===== src/rtl/scc_pkg.sv =====
// rtl/scc_pkg.sv - shared state and status encodings for the SCC boot controller
package scc_pkg;

  typedef enum logic [2:0] {
    S_IDLE    = 3'd0,
    S_LOAD    = 3'd1,
    S_RELEASE = 3'd2,
    S_RUN     = 3'd3,
    S_HALTED  = 3'd4,
    S_FAULT   = 3'd5,
    S_TIMEOUT = 3'd6
  } scc_state_t;

  localparam logic [1:0] ST_RUN   = 2'b00;
  localparam logic [1:0] ST_HALT  = 2'b01;
  localparam logic [1:0] ST_FAULT = 2'b10;
  localparam logic [1:0] ST_TMO   = 2'b11;

endpackage


===== src/rtl/scc_sat_counter.sv =====
// rtl/scc_sat_counter.sv - clearable up-counter that sticks at all-ones
module scc_sat_counter #(
  parameter int WIDTH = 32
) (
  input  logic             clk_i,
  input  logic             rst_ni,
  input  logic             clr_i,
  input  logic             inc_i,
  output logic [WIDTH-1:0] count_o
);

  logic [WIDTH-1:0] count_q, count_d;

  // Clear wins over increment; increment stops once the counter is saturated.
  always_comb begin
    count_d = count_q;
    if (clr_i) begin
      count_d = '0;
    end else if (inc_i && (count_q != '1)) begin
      count_d = count_q + WIDTH'(1);
    end
  end

  // Counter register.
  always_ff @(posedge clk_i or negedge rst_ni) begin
    if (!rst_ni) begin
      count_q <= '0;
    end else begin
      count_q <= count_d;
    end
  end

  assign count_o = count_q;

endmodule


===== src/rtl/scc_boot_ctrl.sv =====
// rtl/scc_boot_ctrl.sv - loads a program image, releases the core from reset and supervises the run
module scc_boot_ctrl
  import scc_pkg::*;
#(
  parameter int ADDR_W     = 16,
  parameter int DATA_W     = 32,
  parameter int RST_HOLD   = 3,
  parameter int WDOG_LIMIT = 3000
) (
  input  logic              clk,
  input  logic              rst,
  input  logic              start,
  input  logic              s_valid,
  input  logic [DATA_W-1:0] s_data,
  input  logic              s_last,
  output logic              s_ready,
  output logic              imem_we,
  output logic [ADDR_W-1:0] imem_addr,
  output logic [DATA_W-1:0] imem_wdata,
  output logic              core_rst,
  output logic              core_clk_en,
  input  logic              halt_f,
  input  logic [1:0]        err_bits,
  output logic              busy,
  output logic [1:0]        status,
  output logic [1:0]        err_latched,
  output logic [31:0]       run_cycles
);

  localparam int          HOLD_W    = $clog2(RST_HOLD + 1);
  localparam logic [HOLD_W-1:0] HOLD_INIT = HOLD_W'(RST_HOLD);
  localparam bit          WDOG_EN   = (WDOG_LIMIT != 0);
  localparam logic [31:0] WDOG_LAST = 32'(WDOG_LIMIT - 1);

  scc_state_t        state_q;
  logic              s_ready_q;
  logic              imem_we_q;
  logic [ADDR_W-1:0] imem_addr_q;
  logic [DATA_W-1:0] imem_wdata_q;
  logic [ADDR_W-1:0] wptr_q;
  logic              core_rst_q;
  logic              core_clk_en_q;
  logic              busy_q;
  logic [1:0]        status_q;
  logic [1:0]        err_latched_q;
  logic [HOLD_W-1:0] hold_q;

  logic start_ok;
  logic in_run;

  // A new load may begin from idle or from any terminal state.
  assign start_ok = start && ((state_q == S_IDLE) || (state_q == S_HALTED) ||
                              (state_q == S_FAULT) || (state_q == S_TIMEOUT));
  assign in_run   = (state_q == S_RUN);

  scc_sat_counter #(
    .WIDTH (32)
  ) u_run_cnt (
    .clk_i   (clk),
    .rst_ni  (rst),
    .clr_i   (start_ok),
    .inc_i   (in_run),
    .count_o (run_cycles)
  );

  // Sequencer with all outputs registered alongside the state.
  always_ff @(posedge clk or negedge rst) begin
    if (!rst) begin
      state_q       <= S_IDLE;
      s_ready_q     <= 1'b0;
      imem_we_q     <= 1'b0;
      imem_addr_q   <= '0;
      imem_wdata_q  <= '0;
      wptr_q        <= '0;
      core_rst_q    <= 1'b1;
      core_clk_en_q <= 1'b0;
      busy_q        <= 1'b0;
      status_q      <= ST_RUN;
      err_latched_q <= 2'b00;
      hold_q        <= '0;
    end else begin
      imem_we_q <= 1'b0;
      case (state_q)
        S_IDLE, S_HALTED, S_FAULT, S_TIMEOUT: begin
          if (start) begin
            state_q       <= S_LOAD;
            s_ready_q     <= 1'b1;
            core_rst_q    <= 1'b1;
            core_clk_en_q <= 1'b0;
            busy_q        <= 1'b1;
            status_q      <= ST_RUN;
            err_latched_q <= 2'b00;
            wptr_q        <= '0;
            imem_addr_q   <= '0;
          end
        end
        S_LOAD: begin
          if (s_valid && s_ready_q) begin
            imem_we_q    <= 1'b1;
            imem_addr_q  <= wptr_q;
            imem_wdata_q <= s_data;
            wptr_q       <= wptr_q + ADDR_W'(1);
            if (s_last) begin
              state_q   <= S_RELEASE;
              s_ready_q <= 1'b0;
              hold_q    <= HOLD_INIT;
            end
          end
        end
        S_RELEASE: begin
          // One cycle for the last write to land, then RST_HOLD cycles of reset.
          if (hold_q == '0) begin
            state_q       <= S_RUN;
            core_rst_q    <= 1'b0;
            core_clk_en_q <= 1'b1;
          end else begin
            hold_q <= hold_q - HOLD_W'(1);
          end
        end
        S_RUN: begin
          if (err_bits != 2'b00) begin
            state_q       <= S_FAULT;
            err_latched_q <= err_bits;
            status_q      <= ST_FAULT;
            core_clk_en_q <= 1'b0;
            busy_q        <= 1'b0;
          end else if (halt_f) begin
            state_q       <= S_HALTED;
            status_q      <= ST_HALT;
            core_clk_en_q <= 1'b0;
            busy_q        <= 1'b0;
          end else if (WDOG_EN && (run_cycles == WDOG_LAST)) begin
            state_q       <= S_TIMEOUT;
            status_q      <= ST_TMO;
            core_clk_en_q <= 1'b0;
            busy_q        <= 1'b0;
          end
        end
        default: begin
          state_q <= S_IDLE;
        end
      endcase
    end
  end

  assign s_ready     = s_ready_q;
  assign imem_we     = imem_we_q;
  assign imem_addr   = imem_addr_q;
  assign imem_wdata  = imem_wdata_q;
  assign core_rst    = core_rst_q;
  assign core_clk_en = core_clk_en_q;
  assign busy        = busy_q;
  assign status      = status_q;
  assign err_latched = err_latched_q;

endmodule


===== config.mk =====
export PLATFORM = asap7
export DESIGN_NAME = scc_boot_ctrl
export DESIGN_NICKNAME = d
export VERILOG_FILES = /design/src/rtl/scc_pkg.sv /design/src/rtl/scc_sat_counter.sv /design/src/rtl/scc_boot_ctrl.sv
export SDC_FILE = /design/constraint.sdc
export NUM_CORES = 1
export LEC_CHECK = 0
export BUFFER_PORTS_ARGS = -buffer_cell BUFx2_ASAP7_75t_R
export CORE_UTILIZATION = 54
export CORNER = TC
export CTS_CLUSTER_SIZE = 14
export DETAILED_ROUTE_END_ITERATION = 12
export GPL_TIMING_DRIVEN = 0
export PLACE_DENSITY = 0.91
export SYNTH_ARGS = -nofsm -noshare
export SYNTH_HDL_FRONTEND = slang
export SYNTH_SLANG_ARGS = --single-unit

===== constraint.sdc =====
# times in ps, capacitances in fF
create_clock -name clk -period 1150 [get_ports clk]
set_clock_uncertainty 20 [all_clocks]
set_input_delay 172.5 -clock clk [delete_from_list [all_inputs] [get_ports clk]]
set_output_delay 172.5 -clock clk [all_outputs]
set_load 0.5 [all_outputs]

==> impl_summary.txt, run 1 <==
----------------------------------------------------
[Synth]
  List of most frequent post-synthesis cells ... DFFASRHQNx1_ASAP7_75t_R (110), INVx1_ASAP7_75t_R (106), AO21x1_ASAP7_75t_R (63), AND2x2_ASAP7_75t_R (48), OR3x1_ASAP7_75t_R (38)
  Post-Synthesis Cell Area ... 82.9 um^2
  Leading register cell type out of synthesis ... DFFASRHQNx1_ASAP7_75t_R
  Fraction of synthesized cell area taken by the top area cell type ... 0.503
  Cell with the most instances after synthesis ... DFFASRHQNx1_ASAP7_75t_R
  Number of distinct library cell variants in the gate-level netlist after synthesis ... 35
  Fraction of registers with async set or reset after synthesis ... 1.00
  Number of standard cells after synthesis ... 593
  Sequential-to-total area share from yosys stat ... 0.503
  Top cells by area in the synthesized netlist ... DFFASRHQNx1_ASAP7_75t_R (50%), AO21x1_ASAP7_75t_R (6.6%), INVx1_ASAP7_75t_R (5.6%), AND2x2_ASAP7_75t_R (5.1%), OAI21x1_ASAP7_75t_R (4.8%)
  FF+latch count, synth ... 110
  Mean Syn Cell Area ... 0.140 um^2
  Warning count from the yosys run ... 1
  Leading area contributor after synthesis ... DFFASRHQNx1_ASAP7_75t_R

[Detailed routing]
  DRT antenna net count ... 0
  Vias per Instance ... 6.76
  Total number of vias ... 6340
  Total length of routed wires ... ~1.7 mm
  Sum of M4 wire segment lengths after detailed routing ... roughly 260 um
  Wire length per cell ... 1.83 um
  Remaining design rule violation count ... 0
  Pre-Repair DR Iteration Count ... 4
  Violation count after the first detailed-route iteration ... between 150 and 200
  DRT M2 WL ... about 580 um
  Sum of M3 wire segment lengths after detailed routing ... 820 um

[Clocking]
  Master cell of the clock root buffer ... BUFx4_ASAP7_75t_R
  Count of clock tree sinks ... 110
  Clock latency of the later-clocked register in the worst-skew pair ... 71 ps
  Cts bufs inserted ... 9
  Cts repair resizes ... 0
  Number of buffers on the longest clock path ... 2
  CTS tree ... done
  # H-tree levels ... 3
  Hold bufs inserted after CTS ... 0
  Post-CTS setup repair buffer count ... 0
  Clock edge transition at the registers on the reported setup and hold paths ... 35 ps

[STA]
  Max-slew violations ... 0
  Final Hold Violating Endpoints ... 0
  Setup TNS ... 0 ps
  Setup violation total in the final timing report ... 0
  RSZ-0062 raised after global routing ... no
  Slew @ Worst Pin ... approximately 110 ps
  Fmax ... ~2.4 GHz
  Share of the cycle needed by the critical path after routing ... 0.357
  Remaining max-slew budget at the tightest pin ... 0.650
  Min Tclk post-route ... about 410 ps
  Final hold slack ... 34.1 ps
  Final critical-path setup slack ... 740 ps

[Placement]
  Final HPWL DP ... approximately 1.3 mm
  GP Congestion ... 0.568
  Number of placed cells counting well taps ... between 900 and 1000
  Placed inst area ... 100 um^2
  Place WS ... 689 ps
  Count of buffers from port buffering ... ~130

[Power]
  Part of the total power dissipated in sequential elements ... 0.363
  Worst supply voltage drop on vdd ... ~1300 uV
  Reported net switching power ... around 0.16 mW
  Pwr/cell area ... 3880 nW/um^2
  Static leakage ... 75.6 nW
  Share of total power consumed by net switching ... 0.392
  Combinational share of power ... 0.469
  Clock share of power ... 0.167
  Pint ... 0.244 mW

[GRT]
  Maximum number of pins on one net before global-route repair ... 47
  Global-route wire length before repair ... around 2.7 mm
  Number of global-route vias before repair ... 5609
  GRT Resource Usage Total ... 0.101
  Global route overflow ... 0

[Critical path]
  Critical Path End Type ... output port
  Critical Path RT ... 958 ps
  Setup Crit Path Kind ... register to output port
  Critical Path Fanout Max ... 5
  Startpoint class of the critical path ... register
  Crit path DAT ... 218 ps

[Run status]
  Status ... finished, final reports clean

[Final layout]
  Total Nets Final ... 883
  Share of post-route cells with drive strength above 1 ... 0.325
  Finished Layout Cells ... 938
  ANT cells ... 0
  Post-layout instance area ... 103 um^2
  Layout area overhead ... 24.4%

[Floorplan]
  Area of the die ... 207 um^2
  Height of the die ... 14.4 um
  I/O pin count ... around 130
  Die X ... 14.4 um
  Number of placement rows ... 45
  Starting density of the core ... 0.554
  Floorplan Core Area ... 150 um^2

[Min path]
  Worst hold-check path type ... register to register

[Job]
  Max Cap Viol ... 0

----------------------------------------------------
-- through the flow --
| step | utilization | power [mW] |
|---|---|---|
| floorplan | - | 0.286 |
| global placement | 0.666 | 0.334 |
| detailed placement | 0.671 | 0.337 |
| CTS | 0.690 | 0.402 |
| global route | 0.690 | 0.417 |
| finish | 0.690 | 0.401 |
-- power groups by stage --
stage	Sequential, mW	Clock (mW)	Combinational, mW
6_report	0.146	0.0671	0.188
5_1_grt	0.147	0.0716	0.198
4_1_cts	0.146	0.0677	0.189
3_5_place_dp	0.149	0	0.188
3_3_place_gp	0.148	0	0.185
2_1_floorplan	0.146	0	0.139
-- worst max-delay path: stages (launching register included) --
cell and delay (ps):
DFFASRHQNx1_ASAP7_75t_R 87, INVx1_ASAP7_75t_R 35, BUFx2_ASAP7_75t_R 26
-- area by class of cell --
cell class | instances | area, um^2
Buffer | 30 | 2.25
Clock buffer | 10 | 1.12
Clock inverter | 6 | 1.65
Fill cell | 737 | 46.4
Inverter | 106 | 4.64
Multi-Input combinational cell | 346 | 34.3
Sequential cell | 110 | 41.7
Tap cell | 90 | 2.62
Tie cell | 110 | 4.81
Timing Repair Buffer | 130 | 10.1
-- logic make-up after synthesis --
| kind of cell | after synthesis | share of synthesized area |
|---|---|---|
| AND/OR/NAND/NOR | 192 | 0.212 |
| AO/OA/AOI/OAI | 143 | 0.181 |
| buffers and inverters | 136 | 0.0830 |
| flip-flops | 110 | 0.503 |
| other | 1 | 0.000528 |
| adder cells (fa/ha/maj) | 2 | 0.00317 |
| XOR/XNOR | 9 | 0.0174 |
-- final timing paths --
| check | start | to | slack, ps | cells after the start |
|---|---|---|---|---|
| min in group asynchronous | rst | imem_wdata[23] | 88 | 1 |
| max in group asynchronous | rst | core_rst | 877 | 3 |
| setup reg to reg | u_run_cnt.count_o[4] | u_run_cnt.count_o[7] | 744 | 8 |
| hold reg to reg | imem_addr[14] | imem_addr[14] | 34 | 1 |
| hold / removal | imem_addr[14] | imem_addr[14] | 34 | 1 |
| setup / recovery | u_run_cnt.count_o[9] | run_cycles[9] | 740 | 2 |
-- flip-flops by register name (all words and copies together), names as in the netlist, 2 cells and up --
name               flops
wptr_q                16
status                 2
imem_addr             16
imem_wdata            32
err_latched            2
state_q                3
hold_q                 2
u_run_cnt.count_o     32
-- per-layer routing --
metal,vias up,global-route usage,part of all wire
M1,2351,-,-
M2,3378,0.244,0.34
M3,540,0.192,0.48
M4,71,0.0292,0.15
M5,0,0.0326,0.032
M6,0,0,0
M7,-,0,0
-- cells in the final DEF, fill, tap and decap left out, types with 2 or more instances in the layout --
cell and n:
INVx1_ASAP7_75t_R 106, OR5x1_ASAP7_75t_R 4, OR4x1_ASAP7_75t_R 21, XNOR2x2_ASAP7_75t_R 4
AOI21x1_ASAP7_75t_R 6, CKINVDCx6p67_ASAP7_75t_R 3, DFFASRHQNx1_ASAP7_75t_R 110, AND2x2_ASAP7_75t_R 48
AO221x1_ASAP7_75t_R 2, AND3x1_ASAP7_75t_R 26, MAJx2_ASAP7_75t_R 2, AND4x1_ASAP7_75t_R 5
OAI21x1_ASAP7_75t_R 34, OR2x2_ASAP7_75t_R 11, XOR2x2_ASAP7_75t_R 5, BUFx2_ASAP7_75t_R 153
BUFx4_ASAP7_75t_R 9, AND5x1_ASAP7_75t_R 4, NOR2x1_ASAP7_75t_R 13, AO21x1_ASAP7_75t_R 63
AO32x1_ASAP7_75t_R 5, NAND2x1_ASAP7_75t_R 19, OA21x2_ASAP7_75t_R 19, OR3x1_ASAP7_75t_R 38
BUFx3_ASAP7_75t_R 5, OA211x2_ASAP7_75t_R 7, TIEHIx1_ASAP7_75t_R 110
(Power assumes the default switching activity.)
==> run 2, diff against run 1 <==
ABC_AREA = 1   (was not set)
CORE_UTILIZATION = 52   (was 54)
clock period = 340 ps   (was 1150 ps; I/O delays follow)
==> run 2 against run 1 <==
Effect of this change:
- critical path depth grew 8
- cell count grew 16%
- area after synthesis grew 12%
- utilization shrank 2.0 points
- total power grew to 3.2 times the previous value
- setup slack lost 730 ps
- die area grew 14%
- clock power grew to 3.3 times the previous value
- sequential power grew to 3.0 times the previous value
- non-clock buffer count grew 62
- worst hold slack lost 30 ps
- final area grew 14%
- critical path type is now register to register
==> impl_summary.txt, run 2 <==
----------------------------------------------------
[Run status]
  Status ... finished, final reports clean

[Placement]
  Final HPWL DP ... 1.48 mm (+13%)
  Count of buffers from port buffering ... 128 (unchanged)
  GP Congestion ... 0.543 (-4.5%)

[GRT]
  GRT Resource Usage Total ... 0.110 (+0.00918)
  Global-route wire length before repair ... 3.29 mm (+20%)
  Global route overflow ... 0 (unchanged)
  Number of global-route vias before repair ... 6664 (+19%)
  Maximum number of pins on one net before global-route repair ... 36 (-23%)

[Synth]
  Mean Syn Cell Area ... 0.138 um^2 (-1.1%)
  Top cells by area in the synthesized netlist ... DFFASRHQNx1_ASAP7_75t_R (45%), INVx1_ASAP7_75t_R (6.3%), NAND2x1_ASAP7_75t_R (6.2%), AND3x1_ASAP7_75t_R (5.0%), NOR2x1_ASAP7_75t_R (4.9%)
  Sequential-to-total area share from yosys stat ... 0.450 (-0.0529)
  Cell with the most instances after synthesis ... INVx1_ASAP7_75t_R
  FF+latch count, synth ... 110 (unchanged)
  Number of standard cells after synthesis ... 670 (+13%)
  Post-Synthesis Cell Area ... 92.7 um^2 (+12%)
  List of most frequent post-synthesis cells ... INVx1_ASAP7_75t_R (133), DFFASRHQNx1_ASAP7_75t_R (110), NAND2x1_ASAP7_75t_R (66), AND3x1_ASAP7_75t_R (53), NOR2x1_ASAP7_75t_R (52)
  Number of distinct library cell variants in the gate-level netlist after synthesis ... 34 (-2.9%)
  Fraction of synthesized cell area taken by the top area cell type ... 0.450 (-0.0529)
  Leading register cell type out of synthesis ... DFFASRHQNx1_ASAP7_75t_R
  Fraction of registers with async set or reset after synthesis ... 1.00 (unchanged)
  Leading area contributor after synthesis ... DFFASRHQNx1_ASAP7_75t_R
  Warning count from the yosys run ... 1 (unchanged)

[Floorplan]
  I/O pin count ... 129 (unchanged)
  Die X ... 15.3 um (+6.6%)
  Starting density of the core ... 0.527 (-0.0271)
  Floorplan Core Area ... 176 um^2 (+17%)
  Height of the die ... 15.3 um (+6.6%)
  Number of placement rows ... 49 (+8.9%)
  Area of the die ... 236 um^2 (+14%)

[Clocking]
  Master cell of the clock root buffer ... BUFx4_ASAP7_75t_R
  Count of clock tree sinks ... 110 (unchanged)
  Cts bufs inserted ... 9 (unchanged)
  CTS tree ... done
  # H-tree levels ... 3 (unchanged)
  Clock latency of the later-clocked register in the worst-skew pair ... 69 ps (-2 ps)
  Clock edge transition at the registers on the reported setup and hold paths ... 35 ps (about the same)
  Number of buffers on the longest clock path ... 2 (unchanged)

[Min path]
  Worst hold-check path type ... input pin to register

[Critical path]
  Startpoint class of the critical path ... register
  Critical Path End Type ... register
  Crit path DAT ... 362 ps (+145 ps)
  Critical Path RT ... 369 ps (-588 ps)
  Critical Path Fanout Max ... 10 (+5)
  Setup Crit Path Kind ... register to register

[Power]
  Worst supply voltage drop on vdd ... 5120 uV (+290%)
  Pwr/cell area ... 11000 nW/um^2 (+180%)
  Total power after layout ... 1.30 mW (+220%)
  Combinational share of power ... 0.490 (+0.021)
  Part of the total power dissipated in sequential elements ... 0.337 (-0.026)
  Clock share of power ... 0.173 (+0.006)
  Reported net switching power ... 0.556 mW (+250%)
  Static leakage ... 88.2 nW (+17%)
  Share of total power consumed by net switching ... 0.429 (+0.0370)
  Pint ... 0.741 mW (+200%)

[Final layout]
  Commonest cells after routing, fill and taps aside ... BUFx2_ASAP7_75t_R (187), INVx1_ASAP7_75t_R (132), DFFASRHQNx1_ASAP7_75t_R (110), TIEHIx1_ASAP7_75t_R (110), NAND2x1_ASAP7_75t_R (66)
  Leading cell type in the layout, fill and taps excluded ... BUFx2_ASAP7_75t_R
  Core Util, Final ... 0.670 (-0.0198)
  ANT cells ... 0 (unchanged)
  Total Nets Final ... 1022 (+16%)
  Layout area overhead ... 27.1%
  Share of post-route cells with drive strength above 1 ... 0.295 (-0.0306)

[Detailed routing]
  Remaining design rule violation count ... 0 (unchanged)
  Wire length per cell ... 1.93 um (+5.8%)
  Total number of vias ... 7203 (+14%)
  Pre-Repair DR Iteration Count ... 4 (unchanged)
  Violation count after the first detailed-route iteration ... 167 (-3.5%)
  DRT antenna net count ... 0 (unchanged)
  Total length of routed wires ... 2.10 mm (+22%)
  Vias per Instance ... 6.64 (-1.8%)

[STA]
  Setup violation total in the final timing report ... 0 (unchanged)
  Fmax ... 3.00 GHz
  Min Tclk post-route ... around 330 ps
  Slew @ Worst Pin ... 80.0 ps (-31.9 ps)
  Max-slew violations ... 0 (unchanged)
  Final Hold Violating Endpoints ... 0 (unchanged)
  Remaining max-slew budget at the tightest pin ... 0.750 (+0.0997)
  Final hold slack ... 3.87 ps (-30.3 ps)
  Setup TNS ... 0 ps (unchanged)
  Share of the cycle needed by the critical path after routing ... 0.979

[Job]
  Max Cap Viol ... 0 (unchanged)

----------------------------------------------------
-- run 2: metrics by stage --
| step | area, um^2 | setup WS [ps] | cells |
|---|---|---|---|
| floorplan | 97.4 | 15.3 | 779 |
| global placement | 110 | -8.58 | 1005 |
| detailed placement | 111 | -11.2 | 1008 |
| CTS | 117 | 1.69 | 1072 |
| global route | 118 | -2.08 | 1085 |
| finish | 118 | 7.07 | 1085 |
-- run 2: per-layer routing --
layer,GRT usage,share of wire,routed length [um],vias to the layer above
M1,-,-,-,2638
M2,0.236,0.31,649,3874
M3,0.235,0.51,1080,602
M4,0.0356,0.14,297,89
M5,0.0298,0.035,73,0
M6,0,0,0,0
M7,0,0,0,-
-- run 2: timing repair --
action,CTS,global route
cloned,0,0
setup buffers,8,13
hold buffers,40,0
pin swaps,2,0
endpoints found under the setup margin,33,23
resized for setup,1,2
hold endpoints to repair,77,0
-- run 2: power by group through the flow --
| stage | combinational (mW) | clock [mW] | sequential, mW |
|---|---|---|---|
| after global placement | 0.583 | 0 | 0.447 |
| after global routing | 0.664 | 0.237 | 0.440 |
| after CTS | 0.620 | 0.224 | 0.434 |
| after floorplan | 0.442 | 0 | 0.443 |
| after detailed placement | 0.595 | 0 | 0.448 |
| final | 0.636 | 0.224 | 0.437 |
-- run 2: logic make-up (layout without fill, tap and decap cells) --
kind of cell,after synthesis,count (layout),share of synthesized area
xor+xnor,19,19,0.0329
buf+inv,168,376,0.0963
simple gates,235,235,0.254
flops,110,110,0.450
other cells,1,110,0.000472
compound gates,137,137,0.166
-- run 2: critical path: stages (launching register included) --
cell	delay [ps]
DFFASRHQNx1_ASAP7_75t_R	78
NOR2x1_ASAP7_75t_R	32
NAND2x2_ASAP7_75t_R	16
INVx2_ASAP7_75t_R	13
AND2x4_ASAP7_75t_R	25
NAND2x2_ASAP7_75t_R	12
OAI21x1_ASAP7_75t_R	16
BUFx6f_ASAP7_75t_R	27
NAND2x2_ASAP7_75t_R	23
BUFx12f_ASAP7_75t_R	28
OAI22x1_ASAP7_75t_R	14
-- run 2: path summary, 6_finish.rpt --
check                                     start              endpoint  slack (ps)  cells past startpoint
max                        u_run_cnt.count_o[2]  u_run_cnt.count_o[8]           7                     10
min                                  s_data[27]        imem_wdata[27]           4                      4
max reg2reg                u_run_cnt.count_o[2]  u_run_cnt.count_o[8]           7                     10
min reg2reg                           status[0]             status[0]          36                      1
max in group asynchronous                   rst              core_rst         212                      6
min in group asynchronous                   rst        imem_wdata[11]          12                      5
-- run 2: final cells by class --
cell class | count | area, um^2
Clock buffer | 11 | 1.30
Tap cell | 98 | 2.86
Sequential cell | 110 | 41.7
Buffer | 30 | 2.80
Tie cell | 110 | 4.81
Fill cell | 792 | 58.0
Multi-Input combinational cell | 391 | 42.1
Inverter | 138 | 6.14
Clock inverter | 5 | 1.02
Timing Repair Buffer | 192 | 15.1
